File: src/rtl/paralelo_serial_param.sv
// Parallel-to-serial converter for the PCI physical layer: 1-entry buffered valid/ready input,
// training commas after reset, then data words or idle commas back to back on the serial line.
module paralelo_serial_param #(
    parameter int unsigned       WIDTH      = 8,
    parameter logic [WIDTH-1:0] COMMA      = WIDTH'('hBC),
    parameter int unsigned       MIN_COMMAS = 4,
    parameter bit                MSB_FIRST  = 1'b1
) (
    input  logic             clk_32f,
    input  logic             reset,
    input  logic             valid_in,
    input  logic [WIDTH-1:0] data_in,
    output logic             ready_out,
    output logic             data_out,
    output logic             word_start,
    output logic             data_flag,
    output logic             training
);

    localparam int unsigned CNT_W = $clog2(WIDTH);
    localparam int unsigned CC_W  = $clog2(MIN_COMMAS + 1);

    typedef enum logic {StTrain, StActive} state_e;

    state_e           state_q, state_d;
    logic [CC_W-1:0]  comma_cnt_q, comma_cnt_d;
    logic [CNT_W-1:0] bit_cnt_q, bit_cnt_d;
    logic             first_q, first_d;
    logic             buf_full_q, buf_full_d;
    logic [WIDTH-1:0] buf_q, buf_d;
    logic [WIDTH-1:0] shift_q, shift_d;
    logic             data_out_q, data_out_d;
    logic             word_start_q, word_start_d;
    logic             data_flag_q, data_flag_d;

    logic             boundary;
    logic             load_data;
    logic             accept;
    logic [WIDTH-1:0] next_word;

    // first_q forces the edge right after reset release to be a word boundary.
    assign boundary  = first_q || (bit_cnt_q == CNT_W'(WIDTH - 1));
    assign load_data = buf_full_q && (state_q == StActive);
    assign next_word = load_data ? buf_q : COMMA;
    assign ready_out = !buf_full_q && (state_q == StActive);
    assign accept    = valid_in && ready_out;

    always_comb begin
        state_d      = state_q;
        comma_cnt_d  = comma_cnt_q;
        bit_cnt_d    = bit_cnt_q;
        first_d      = 1'b0;
        buf_full_d   = buf_full_q;
        buf_d        = buf_q;
        shift_d      = shift_q;
        data_out_d   = data_out_q;
        word_start_d = 1'b0;
        data_flag_d  = data_flag_q;

        if (boundary) begin
            bit_cnt_d    = '0;
            word_start_d = 1'b1;
            data_flag_d  = load_data;
            if (MSB_FIRST) begin
                data_out_d = next_word[WIDTH-1];
                shift_d    = next_word << 1;
            end else begin
                data_out_d = next_word[0];
                shift_d    = next_word >> 1;
            end
            if (load_data) begin
                buf_full_d = 1'b0;
            end
            // Only commas are loaded while training, so every boundary here counts one.
            if (state_q == StTrain) begin
                if (comma_cnt_q < CC_W'(MIN_COMMAS)) begin
                    comma_cnt_d = comma_cnt_q + CC_W'(1);
                end
                if (comma_cnt_q == CC_W'(MIN_COMMAS - 1)) begin
                    state_d = StActive;
                end
            end
        end else begin
            bit_cnt_d = bit_cnt_q + CNT_W'(1);
            if (MSB_FIRST) begin
                data_out_d = shift_q[WIDTH-1];
                shift_d    = shift_q << 1;
            end else begin
                data_out_d = shift_q[0];
                shift_d    = shift_q >> 1;
            end
        end

        // ready_out requires an empty buffer, so this never collides with the drain above.
        if (accept) begin
            buf_full_d = 1'b1;
            buf_d      = data_in;
        end
    end

    always_ff @(posedge clk_32f or posedge reset) begin
        if (reset) begin
            state_q      <= StTrain;
            comma_cnt_q  <= '0;
            bit_cnt_q    <= '0;
            first_q      <= 1'b1;
            buf_full_q   <= 1'b0;
            buf_q        <= '0;
            shift_q      <= '0;
            data_out_q   <= 1'b0;
            word_start_q <= 1'b0;
            data_flag_q  <= 1'b0;
        end else begin
            state_q      <= state_d;
            comma_cnt_q  <= comma_cnt_d;
            bit_cnt_q    <= bit_cnt_d;
            first_q      <= first_d;
            buf_full_q   <= buf_full_d;
            buf_q        <= buf_d;
            shift_q      <= shift_d;
            data_out_q   <= data_out_d;
            word_start_q <= word_start_d;
            data_flag_q  <= data_flag_d;
        end
    end

    assign data_out   = data_out_q;
    assign word_start = word_start_q;
    assign data_flag  = data_flag_q;
    assign training   = (state_q == StTrain);

endmodule

File: config.mk
export PLATFORM = ihp-sg13g2
export DESIGN_NAME = paralelo_serial_param
export DESIGN_NICKNAME = d
export VERILOG_FILES = /design/src/rtl/paralelo_serial_param.sv
export SDC_FILE = /design/constraint.sdc
export NUM_CORES = 1
export LEC_CHECK = 0
export ABC_AREA = 1
export BUFFER_PORTS_ARGS = -buffer_cell sg13g2_buf_1
export CORE_AREA = 20 20 83 86
export CTS_BUF_LIST = sg13g2_buf_2 sg13g2_buf_4 sg13g2_buf_8
export DETAILED_ROUTE_END_ITERATION = 8
export DIE_AREA = 0 0 103 106
export PLACE_DENSITY = 0.83
export SLEW_MARGIN = 20
export SYNTH_ARGS = -nofsm -noshare
export SYNTH_HDL_FRONTEND = slang
export SYNTH_SLANG_ARGS = --single-unit
File: constraint.sdc
create_clock -name clk_32f -period 0.9 [get_ports clk_32f]
set_clock_uncertainty 0.05 [all_clocks]
set_input_delay 0.09 -clock clk_32f [delete_from_list [all_inputs] [get_ports clk_32f]]
set_output_delay 0.09 -clock clk_32f [all_outputs]
set_load 0.01 [all_outputs]
File: ihp-sg13g2_excerpts/config.mk
# From ihp-sg13g2/config.mk (excerpt)
# The design's config.mk overrides what is set with ?=.
export DONT_USE_CELLS += \
sg13g2_lgcp_1 \
sg13g2_sighold \
sg13g2_slgcp_1 \
sg13g2_dfrbp_2
export MIN_ROUTING_LAYER    ?= Metal2
export MAX_ROUTING_LAYER    ?= Metal5
File: ihp-sg13g2_excerpts/tech.lef
# From ihp-sg13g2/lef/sg13g2_tech.lef (excerpt)
LAYER Metal2
  TYPE ROUTING ;
  DIRECTION VERTICAL ;
  PITCH 0.48 ;
  WIDTH 0.20 ;
END Metal2
LAYER Metal3
  TYPE ROUTING ;
  DIRECTION HORIZONTAL ;
  PITCH 0.42 ;
  WIDTH 0.20 ;
END Metal3
LAYER Metal4
  TYPE ROUTING ;
  DIRECTION VERTICAL ;
  PITCH 0.48 ;
  WIDTH 0.20 ;
END Metal4
LAYER Metal5
  TYPE ROUTING ;
  DIRECTION HORIZONTAL ;
  PITCH 0.42 ;
  WIDTH 0.20 ;
END Metal5
# From ihp-sg13g2/lef/sg13g2_stdcell.lef (excerpt)
SITE CoreSite
  CLASS CORE ;
  SIZE 0.48 BY 3.78 ;
END CoreSite
File: ihp-sg13g2_excerpts/setRC.tcl
# From ihp-sg13g2/setRC.tcl (excerpt)
# Resistance in kohm and capacitance in pF, per um of wire. Final timing uses extracted values instead.
set_layer_rc -layer Metal2 -resistance 2.53519E-03 -capacitance 1.69121E-04
set_layer_rc -layer Metal3 -resistance 1.54329E-03 -capacitance 1.82832E-04
set_layer_rc -layer Metal4 -resistance 6.31424E-04 -capacitance 1.66454E-04
set_layer_rc -layer Metal5 -resistance 6.84051E-04 -capacitance 8.57431E-05
set_wire_rc -signal -resistance 2.07259E-03 -capacitance 1.73072E-04
set_wire_rc -clock -resistance 2.48603E-03 -capacitance 1.44812E-04
File: ihp-sg13g2_excerpts/cells.lib
/* Excerpt of the cell library that the flow read, with its values unchanged. Cells: for some kinds
   of gate, the type with the most instances after synthesis of the first run. It also covers part
   of the worst setup path after synthesis of the first run. Some of that path's arcs have their
   delay table, with only the index points near the path's slews and loads. Further tables are
   examples, with their first few index points only. Everything else is left out. */
/* ihp-sg13g2/lib/sg13g2_stdcell_typ_1p20V_25C.lib */
library (sg13g2_stdcell_typ_1p20V_25C) {
  delay_model : table_lookup;
  capacitive_load_unit (1,pf);
  leakage_power_unit : "1pW";
  time_unit : "1ns";
  voltage_unit : "1V";
  nom_temperature : 25;
  nom_voltage : 1.2;
  operating_conditions (sg13g2_stdcell_typ_1p20V_25C) {
    process : 1;
    temperature : 25;
    voltage : 1.2;
  }
  power_lut_template (POWER_7x7ds1) {
    variable_1 : input_transition_time;
    variable_2 : total_output_net_capacitance;
  }
  lu_table_template (TIMING_DELAY_7x7ds1) {
    variable_1 : input_net_transition;
    variable_2 : total_output_net_capacitance;
  }
  power_lut_template (passive_POWER_7x1ds1) {
    variable_1 : input_transition_time;
  }
  cell (sg13g2_a21oi_1) {
    area : 9.072;
    cell_leakage_power : 114.477;
    pin (Y) {
      direction : "output";
      function : "!((A1*A2)+B1)";
    }
    pin (A1) {
      direction : "input";
      capacitance : 0.00301392;
      rise_capacitance : 0.00298592;
      fall_capacitance : 0.00304192;
    }
    pin (A2) {
      direction : "input";
      capacitance : 0.00304949;
      rise_capacitance : 0.00309582;
      fall_capacitance : 0.00300316;
    }
    pin (B1) {
      direction : "input";
      capacitance : 0.00287829;
      rise_capacitance : 0.0029488;
      fall_capacitance : 0.00280779;
    }
  }
  cell (sg13g2_buf_8) {
    area : 23.5872;
    pin (X) {
      direction : "output";
      function : "A";
      timing () {
        related_pin : "A";
        timing_sense : positive_unate;
        timing_type : combinational;
        cell_fall (TIMING_DELAY_7x7ds1) {
          index_1 ("0.0966, 0.174");
          index_2 ("0.001, 0.1872");
          values ( \
            "0.100198, 0.166951", \
            "0.124937, 0.193854" \
          );
        }
      }
    }
    pin (A) {
      direction : "input";
      capacitance : 0.00856578;
      rise_capacitance : 0.00870885;
      fall_capacitance : 0.00842272;
    }
  }
  cell (sg13g2_dfrbpq_1) {
    area : 48.9888;
    cell_leakage_power : 510.516;
    pin (Q) {
      direction : "output";
      function : "IQ";
      timing () {
        related_pin : "CLK";
        timing_sense : non_unate;
        timing_type : rising_edge;
        cell_rise (TIMING_DELAY_7x7ds1) {
          index_1 ("0.0186, 0.0966");
          index_2 ("0.001, 0.0234, 0.039");
          values ( \
            "0.156312, 0.221556, 0.264872", \
            "0.193883, 0.259702, 0.303134" \
          );
        }
      }
    }
    pin (CLK) {
      direction : "input";
      capacitance : 0.00276968;
      rise_capacitance : 0.00296935;
      fall_capacitance : 0.00253673;
      internal_power () {
        rise_power (passive_POWER_7x1ds1) {
          index_1 ("0.0186, 0.0966");
          values ( \
            "0.0110468, 0.0106605" \
          );
        }
      }
    }
    pin (D) {
      direction : "input";
      capacitance : 0.00141962;
      rise_capacitance : 0.00140953;
      fall_capacitance : 0.00142972;
    }
    pin (RESET_B) {
      direction : "input";
      capacitance : 0.00508666;
      rise_capacitance : 0.00509659;
      fall_capacitance : 0.00507838;
    }
    ff (IQ,IQN) {
      clear : "RESET_B'";
      clocked_on : "CLK";
      next_state : "D";
    }
  }
  cell (sg13g2_inv_1) {
    area : 5.4432;
    cell_leakage_power : 63.0032;
    pin (Y) {
      direction : "output";
      function : "!(A)";
    }
    pin (A) {
      direction : "input";
      capacitance : 0.00286745;
      rise_capacitance : 0.0029192;
      fall_capacitance : 0.00281571;
    }
  }
  cell (sg13g2_inv_4) {
    area : 10.8864;
    pin (Y) {
      direction : "output";
      function : "!(A)";
      timing () {
        related_pin : "A";
        timing_sense : negative_unate;
        timing_type : combinational;
        cell_fall (TIMING_DELAY_7x7ds1) {
          index_1 ("0.0186, 0.0966, 0.174");
          index_2 ("0.001, 0.0936");
          values ( \
            "0.0162646, 0.0721143", \
            "0.0319803, 0.117677", \
            "0.0399339, 0.151627" \
          );
        }
      }
    }
    pin (A) {
      direction : "input";
      capacitance : 0.0112211;
      rise_capacitance : 0.0114223;
      fall_capacitance : 0.0110198;
    }
  }
  cell (sg13g2_nand2_1) {
    area : 7.2576;
    cell_leakage_power : 81.2456;
    pin (Y) {
      direction : "output";
      function : "!(A*B)";
      internal_power () {
        related_pin : "B";
        rise_power (POWER_7x7ds1) {
          index_1 ("0.0186, 0.0966, 0.174");
          index_2 ("0.001, 0.0234, 0.039");
          values ( \
            "0.00191815, 0.00206323, 0.00203896", \
            "0.00176814, 0.00192937, 0.00193448", \
            "0.00188254, 0.00186873, 0.00190522" \
          );
        }
      }
    }
    pin (A) {
      direction : "input";
      capacitance : 0.00288593;
      rise_capacitance : 0.00292764;
      fall_capacitance : 0.00284422;
    }
    pin (B) {
      direction : "input";
      capacitance : 0.00297812;
      rise_capacitance : 0.00309603;
      fall_capacitance : 0.0028602;
    }
  }
  cell (sg13g2_nand2_2) {
    area : 10.8864;
    pin (Y) {
      direction : "output";
      function : "!(A*B)";
      timing () {
        related_pin : "A";
        timing_sense : negative_unate;
        timing_type : combinational;
        cell_fall (TIMING_DELAY_7x7ds1) {
          index_1 ("0.0186, 0.0966");
          index_2 ("0.001, 0.0468, 0.078");
          values ( \
            "0.027759, 0.128487, 0.194985", \
            "0.0486642, 0.169885, 0.237191" \
          );
        }
      }
    }
    pin (A) {
      direction : "input";
      capacitance : 0.00559162;
      rise_capacitance : 0.00568422;
      fall_capacitance : 0.00549903;
    }
    pin (B) {
      direction : "input";
      capacitance : 0.00571313;
      rise_capacitance : 0.00595231;
      fall_capacitance : 0.00547395;
    }
  }
  cell (sg13g2_nor2_2) {
    area : 10.8864;
    pin (Y) {
      direction : "output";
      function : "!(A+B)";
      timing () {
        related_pin : "B";
        timing_sense : negative_unate;
        timing_type : combinational;
        cell_rise (TIMING_DELAY_7x7ds1) {
          index_1 ("0.0186, 0.0966, 0.174");
          index_2 ("0.001, 0.0234");
          values ( \
            "0.0310609, 0.0993172", \
            "0.0515849, 0.133242", \
            "0.062146, 0.161613" \
          );
        }
      }
    }
    pin (A) {
      direction : "input";
      capacitance : 0.00580332;
      rise_capacitance : 0.0057576;
      fall_capacitance : 0.00584904;
    }
    pin (B) {
      direction : "input";
      capacitance : 0.00560432;
      rise_capacitance : 0.00575112;
      fall_capacitance : 0.00545751;
    }
  }
  cell (sg13g2_nor2b_1) {
    area : 9.072;
    cell_leakage_power : 130.258;
    pin (Y) {
      direction : "output";
      function : "!(A+!B_N)";
    }
    pin (A) {
      direction : "input";
      capacitance : 0.00292348;
      rise_capacitance : 0.00299738;
      fall_capacitance : 0.00284958;
    }
    pin (B_N) {
      direction : "input";
      capacitance : 0.00226593;
      rise_capacitance : 0.00229613;
      fall_capacitance : 0.00223574;
    }
  }
  cell (sg13g2_o21ai_1) {
    area : 9.072;
    pin (Y) {
      direction : "output";
      function : "!((A1+A2)*B1)";
      timing () {
        related_pin : "A2";
        timing_sense : negative_unate;
        timing_type : combinational;
        cell_rise (TIMING_DELAY_7x7ds1) {
          index_1 ("0.0186, 0.0966");
          index_2 ("0.001, 0.0234");
          values ( \
            "0.0584838, 0.216364", \
            "0.0878974, 0.251992" \
          );
        }
      }
    }
    pin (A1) {
      direction : "input";
      capacitance : 0.00337155;
      rise_capacitance : 0.00346418;
      fall_capacitance : 0.00327892;
    }
    pin (A2) {
      direction : "input";
      capacitance : 0.0033406;
      rise_capacitance : 0.00352754;
      fall_capacitance : 0.00315366;
    }
    pin (B1) {
      direction : "input";
      capacitance : 0.00320963;
      rise_capacitance : 0.00329962;
      fall_capacitance : 0.00311964;
    }
  }
}
# Cells and area after synthesis of the first run, for the excerpt's cell types
[synth_cells_by_type] cell="dfrbpq_1" n=27 total_area_um2=1322.7
[synth_cells_by_type] cell="nand2_1" n=17 total_area_um2=123.4
[synth_cells_by_type] cell="inv_1" n=14 total_area_um2=76.2
[synth_cells_by_type] cell="nor2b_1" n=12 total_area_um2=108.9
[synth_cells_by_type] cell="a21oi_1" n=6 total_area_um2=54.4
[synth_cells_by_type] cell="o21ai_1" n=4 total_area_um2=36.3
[synth_cells_by_type] cell="nand2_2" n=3 total_area_um2=32.7
[synth_cells_by_type] cell="buf_8" n=1 total_area_um2=23.6
[synth_cells_by_type] cell="inv_4" n=1 total_area_um2=10.9
[synth_cells_by_type] cell="nor2_2" n=1 total_area_um2=10.9
[synth_cells_by_type] cell="types not in the excerpt (8)" n=27 total_area_um2=243.1
[synth_cells_by_type] cell="all cells" n=113 total_area_um2=2043.0

# Worst setup path after synthesis of the first run, arc by arc
# No wires, ideal clock.
[synth_launch] kind="flip-flop to flip-flop" launch_clock_arrival_ns=0.0000
[synth_arcs] cell="dfrbpq_1" arc="CLK->Q" edge_in_out="rise->rise" input_slew_ns=0.0000 load_cap_pF=0.0202 cell_delay_ns=0.2032 t_out_ns=0.2032
[synth_arcs] cell="inv_4" arc="A->Y" edge_in_out="rise->fall" input_slew_ns=0.0909 load_cap_pF=0.0184 cell_delay_ns=0.0465 t_out_ns=0.2497
[synth_arcs] cell="nor2_2" arc="B->Y" edge_in_out="fall->rise" input_slew_ns=0.0322 load_cap_pF=0.0157 cell_delay_ns=0.0809 t_out_ns=0.3306
[synth_arcs] cell="nand2_2" arc="A->Y" edge_in_out="rise->fall" input_slew_ns=0.0835 load_cap_pF=0.0283 cell_delay_ns=0.1154 t_out_ns=0.4460
[synth_arcs] cell="buf_8" arc="A->X" edge_in_out="fall->fall" input_slew_ns=0.1016 load_cap_pF=0.0302 cell_delay_ns=0.1123 t_out_ns=0.5583
[synth_arcs] cell="o21ai_1" arc="A2->Y" edge_in_out="fall->rise" input_slew_ns=0.0296 load_cap_pF=0.0014 cell_delay_ns=0.0655 t_out_ns=0.6238
[synth_path_end] t_arrival_ns=0.6238 required_ns=0.7236 path_slack_ns=0.0998

==> summary.txt, run 1 <==
Routing
  • DRT Wirelength: roughly 3.3 mm
  • Metal4 wire length: a little under 50 um
  • Antenna viol nets, final: 0
  • WL Metal2: between 1.5 and 2 mm
  • Via count: 846
  • Vias/cell: 5.46
  • Number of DRC markers in iteration 0: 27
  • Metal3 WL: about 1.2 mm
  • Highest metal layer with signal wires: Metal4
  • DRC: 0
  • DRT Pass-1 Iters: 4
  • Wire per inst: roughly 21 um

Synth
  • Area share of the largest cell type after synthesis: 0.647
  • Synth Flop Type: dfrbpq_1
  • Synth area leaders: dfrbpq_1 (65%), nand2_1 (6.0%), nor2b_1 (5.3%)
  • Most frequent cells after synthesis: dfrbpq_1 (27), nand2_1 (17), inv_1 (14)
  • Synth warn: 1
  • Cell taking the most area after synthesis: dfrbpq_1
  • Register area share after synthesis: 0.647
  • Flops & latches, synth: 27
  • Syn_area_per_cell: ~18 um^2
  • Count of cell types in the netlist: 18
  • Cell area after synthesis: around 2000 um^2
  • Post-synthesis net count: 124
  • Post-Synthesis Cells: 113
  • Top-count cell post-synth: dfrbpq_1

Status
  • Outcome: complete, but fails checks
  • Failing checks: negative setup slack

STA
  • Final hold violations: 0
  • Post-route minimum period: roughly 0.92 ns
  • Relative slew slack: 0.934
  • Max-fanout violation count: 0
  • Worst slew pin tran: 0.166 ns
  • Worst setup margin: -0.0158 ns
  • Setup_tns: -0.0321 ns
  • Fin crit share: 1.02
  • Final setup fails: 5
  • Count of final max-slew check failures: 0
  • Fmax: around 1100 MHz

Cells and area
  • Util after Layout: 0.647
  • Ant diodes: 0
  • Register area: around 1300 um^2
  • Nets: between 150 and 200
  • Filler Cell Count: ~190
  • Multi-input gate area: 595 um^2
  • Syn-to-layout area delta: 19.4%
  • Share of cells above drive strength 1: 0.155

Setup path
  • Critical path class: register to register
  • Arr. time, crit path: 0.97 ns
  • CP Launch Type: register
  • WP data required: around 0.95 ns
  • Worst Setup End Kind: register
  • Crit path max fanout: 5

Floorplan
  • Core box area: approximately 3800 um^2
  • Die Height: between 100 and 150 um
  • Die area: 10900 um^2
  • Io pins: 16
  • Initial cell density of the core: 0.541
  • Well-tap cell count: 0
  • # rows: 16
  • Width of the chip: about 100 um

Power and ir drop
  • Switching share of power: 0.217
  • Clock share of power: 0.106
  • VDD IR-drop max: around 13 mV
  • Leak: around 0.1 uW
  • P_sw: between 700 and 800 uW
  • Power per cell area: between 1000 and 1500 nW/um^2
  • Share of power burned in registers: 0.679
  • Comb power frac: 0.215
  • Int Pwr: roughly 2600 uW
  • Total power draw: roughly 3400 uW

Clocking
  • Worst-Skew Late Latency: 0.21 ns
  • CTS tree: built
  • Root buf cell: buf_2
  • CTS H-tree depth: 2
  • CTS clock-pin slew for the worst setup and hold paths: ~0.080 ns
  • Cts bufs inserted: 5
  • Worst-case clock buffer depth: 2
  • CTS sink cnt: 27

Place
  • Buffers on Ports: 15
  • Routability Congestion: just over 0.5
  • Dpl hpwl: 2.39 mm

GRT
  • First-pass GRT wire length: around 5.0 mm
  • Grt ovf: 0
  • Total track usage: 0.0446
  • Initial antenna violation count: 0
  • Pin count of the biggest net entering global routing: 9
  • Number of global-route vias before repair: a little over 800

Hold path
  • HP Class: input port to register

Job
  • Max cap viols: 0
-- state kept, by name (all words and copies together) (netlist names) --
| name | count |
|---|---|
| data_out | 1 |
| buf_full_q | 1 |
| first_q | 1 |
| buf_q | 8 |
| data_flag | 1 |
| bit_cnt_q | 3 |
| shift_q | 7 |
| state_q | 1 |
| word_start | 1 |
| comma_cnt_q | 3 |
-- critical path, cell delays in order, from the launching register on --
cell,delay (ns)
dfrbpq_2,0.22
nand2_1,0.06
inv_1,0.06
nand3_1,0.17
buf_4,0.14
nor2b_1,0.07
nor2b_1,0.04
-- per-layer routing --
metal | track usage | vias up
Metal4 | 0 | 0
Metal1 | - | 451
Metal2 | 0.137 | 381
Metal3 | 0.0540 | 14
Metal5 | 0 | -
-- final timing paths --
check / from / to / slack [ns] / cells past startpoint
worst max register to register: state_q$_DFFE_PP0P_ / shift_q[6]$_DFF_PP0_ / -0.02 / 6
worst min-delay path: valid_in / buf_q[2]$_DFFE_PP0P_ / 0.03 / 3
max in group asynchronous: reset / data_out$_DFF_PP0_ / 0.47 / 3
worst min register to register: buf_q[0]$_DFFE_PP0P_ / shift_q[1]$_DFF_PP0_ / 0.24 / 1
worst max-delay path: state_q$_DFFE_PP0P_ / shift_q[6]$_DFF_PP0_ / -0.02 / 6
min in group asynchronous: reset / comma_cnt_q[2]$_DFFE_PP0P_ / 0.12 / 2
-- layout make-up --
cell class              instances  area share
flip-flops and latches         27       0.546
multi-input cells              68       0.244
repair buffers                 38       0.151
inverters                      15      0.0357
clock buffers                   5      0.0186
tie cells                       1     0.00297
clock inverters                 1     0.00223
-- what timing repair did --
| item | 4_1_cts | 5_1_grt |
|---|---|---|
| gates resized for setup | 2 | 7 |
| setup endpoints to repair | 4 | 11 |
| hold buffers | 7 | 0 |
| setup buffers | 0 | 5 |
| hold endpoints to repair | 7 | 0 |
| pin swaps | 0 | 1 |
-- power groups by stage --
stage	combinational (uW)	sequential (uW)	clock [uW]
4_1_cts	697	2270	361
5_1_grt	799	2310	404
3_5_place_dp	674	2300	0
3_3_place_gp	636	2290	0
2_1_floorplan	482	2280	0
6_report	721	2280	357
-- cell usage in the layout (no fill, tap or decap), types with 3 or more instances in the layout --
cell type      instances
a21oi_1                6
buf_1                 24
buf_2                  9
buf_4                  3
dfrbpq_1              22
dfrbpq_2               5
dlygate4sd3_1          7
inv_1                 15
nand2_1               16
nand2_2                4
nand2b_1               6
nand3_1                8
nor2_1                 8
nor2b_1               11
o21ai_1                4
-- kinds of logic after synthesis --
| group | count (synthesis) | synth area share |
|---|---|---|
| XOR/XNOR | 1 | 0.00710 |
| buffers and inverters | 17 | 0.0613 |
| flip-flops | 27 | 0.647 |
| other | 1 | 0.00355 |
| AO/OA/AOI/OAI | 11 | 0.0506 |
| AND/OR/NAND/NOR | 56 | 0.230 |
-- stage by stage --
stage / area, um^2 / setup WS [ns] / hold slack [ns] / std cells
2_1_floorplan: 2040 / 0.0872 / 0.150 / 113
3_3_place_gp: 2220 / 0.0425 / 0.212 / 137
3_5_place_dp: 2220 / 0.0241 / 0.216 / 137
4_1_cts: 2380 / 0.000848 / 0.0250 / 150
5_1_grt: 2440 / -0.0648 / 0.0187 / 155
6_report: 2440 / -0.0158 / 0.0298 / 155
Note: power is estimated with default switching activity, not from simulation.
==> run 2: changes to the inputs <==
CORE_AREA = 18 18 81 84   (was 20 20 83 86)
DIE_AREA = 0 0 99 102   (was 0 0 103 106)
SLEW_MARGIN = 0   (was 20)
==> summary.txt, run 2 (synthesis gave the netlist of run 1 again) <==
Routing
  • DRT Wirelength: 2.77 mm
  • Number of DRC markers in iteration 0: 31
  • DRC: 0
  • Antenna viol nets, final: 0
  • Metal4 wire length: approximately 34 um
  • Vias/cell: 5.29
  • Wire per inst: 18.8 um
  • DRT Pass-1 Iters: 3
  • Metal3 WL: roughly 1.1 mm
  • Via count: around 800
  • WL Metal2: ~1.6 mm

Setup path
  • Worst Setup End Kind: register
  • Arr. time, crit path: 0.88 ns
  • WP data required: between 0.9 and 1 ns
  • R2R Path Start: state_q$_DFFE_PP0P_
  • Crit. Startpoint: state_q$_DFFE_PP0P_
  • Critical path class: register to register
  • CP Launch Type: register
  • Crit path max fanout: 7
  • R2R Setup Slk: ~0.073 ns

Place
  • DP Worst Slack: between 0.01 and 0.015 ns
  • Placed Area: ~2200 um^2
  • Dpl hpwl: 2.15 mm
  • Cell total after placement: 135
  • Buffers on Ports: 15
  • Routability Congestion: 0.491

Clocking
  • CTS clock-pin slew for the worst setup and hold paths: 0.07 ns
  • Cts bufs inserted: 5
  • Worst-case clock buffer depth: 2
  • CTS sink cnt: 27
  • Root buf cell: buf_2
  • CTS H-tree depth: 2
  • CTS tree: built
  • Worst-Skew Late Latency: approximately 0.20 ns

STA
  • Fin crit share: 0.919
  • Relative slew slack: 0.922
  • Fmax: 1210 MHz
  • Count of final max-slew check failures: 0
  • RSZ-0062 raised after global routing: false
  • Worst setup margin: ~0.073 ns
  • Worst slew pin tran: slightly below 0.2 ns
  • Final setup fails: 0
  • Setup_tns: 0 ns
  • Final hold violations: 0
  • Post-route minimum period: between 0.8 and 0.9 ns
  • Max-fanout violation count: 0

Cells and area
  • Leading cell type in the layout, fill and taps excluded: dfrbpq_1
  • Filler Cell Count: 210
  • Final Cell Area: 2350 um^2
  • Util after Layout: 0.586
  • Syn-to-layout area delta: 14.9%
  • Commonest cells after routing, fill and taps aside: dfrbpq_1 (23), buf_1 (20), inv_1 (15), nand2_1 (15), nor2b_1 (12)
  • Nets: about 160
  • Biggest regs: buf_q (8), shift_q (7)
  • Share of cells above drive strength 1: 0.143
  • Largest register FFs: 8
  • Register with the most flip-flops: buf_q
  • Ant diodes: 0
  • Final Non-Filler Cells: 147

Floorplan
  • Io pins: 16
  • Well-tap cell count: 0
  • Die area: around 10000 um^2
  • Core box area: roughly 4000 um^2
  • # rows: 17
  • Initial cell density of the core: 0.510
  • Die Height: just over 100 um
  • Width of the chip: 99 um

GRT
  • Initial antenna violation count: 0
  • Grt ovf: 0
  • Total track usage: 0.0434
  • Pin count of the biggest net entering global routing: 9
  • First-pass GRT wire length: roughly 4.6 mm
  • Number of global-route vias before repair: between 800 and 900

Power and ir drop
  • Leak: between 0.1 and 0.15 uW
  • Power per cell area: about 1400 nW/um^2
  • VDD IR-drop max: just over 6 mV

Status
  • Outcome: complete, no violations

Hold path
  • Hold_sp: data_in[6]
  • HP Class: input port to register

Job
  • Max cap viols: 0
## run 2: final timing paths
path                       cells after the start                     end
min in group asynchronous                      2     state_q$_DFFE_PP0P_
setup / recovery                               6    shift_q[5]$_DFF_PP0_
max in group asynchronous                      3    buf_q[7]$_DFFE_PP0P_
hold / removal                                 3    buf_q[6]$_DFFE_PP0P_
setup reg to reg                               6    shift_q[5]$_DFF_PP0_
hold reg to reg                                1  bit_cnt_q[0]$_DFF_PP0_
## run 2: timing repair
| action | in CTS | in global routing |
|---|---|---|
| setup buffers | 1 | 0 |
| hold buffers | 4 | 1 |
| endpoints found under the setup margin | 1 | 8 |
| gates resized for setup | 1 | 5 |
| hold endpoints to repair | 4 | 1 |
| pin swaps | 1 | 1 |
## run 2: through the flow
step / hold slack [ns] / total power (uW)
floorplan: 0.150 / 2760
global placement: 0.209 / 2910
detailed placement: 0.214 / 2950
CTS: 0.00101 / 3290
global route: 0.0133 / 3450
finish: 0.00993 / 3280
## run 2: critical path, stage by stage, from the launching register on
cell      delay [ns]
dfrbpq_2        0.22
nand2_1         0.07
inv_1           0.05
nand3_1         0.11
buf_4           0.11
nor2b_1         0.07
nor2b_1         0.04
## run 2: cell type report
cell class	instances	area, um^2	share of cell area
clock inverters	1	5.44	0.00232
multi-input cells	68	595	0.253
inverters	15	87.1	0.0371
repair buffers	30	278	0.118
flip-flops and latches	27	1330	0.566
tie cells	1	7.26	0.00309
clock buffers	5	45.4	0.0193
## run 2: power by group
group          switching (uW)  total (uW)  internal, uW
Clock                     223         338           115
Combinational             326         653           327
Sequential                127        2290          2160
## run 2: per-layer routing
layer   track usage  part of all wire  vias to the layer above
Metal2        0.113              0.58                      336
Metal5            0                 0                        -
Metal3       0.0650              0.41                        6
Metal1            -                 -                      436
Metal4            0             0.012                        0
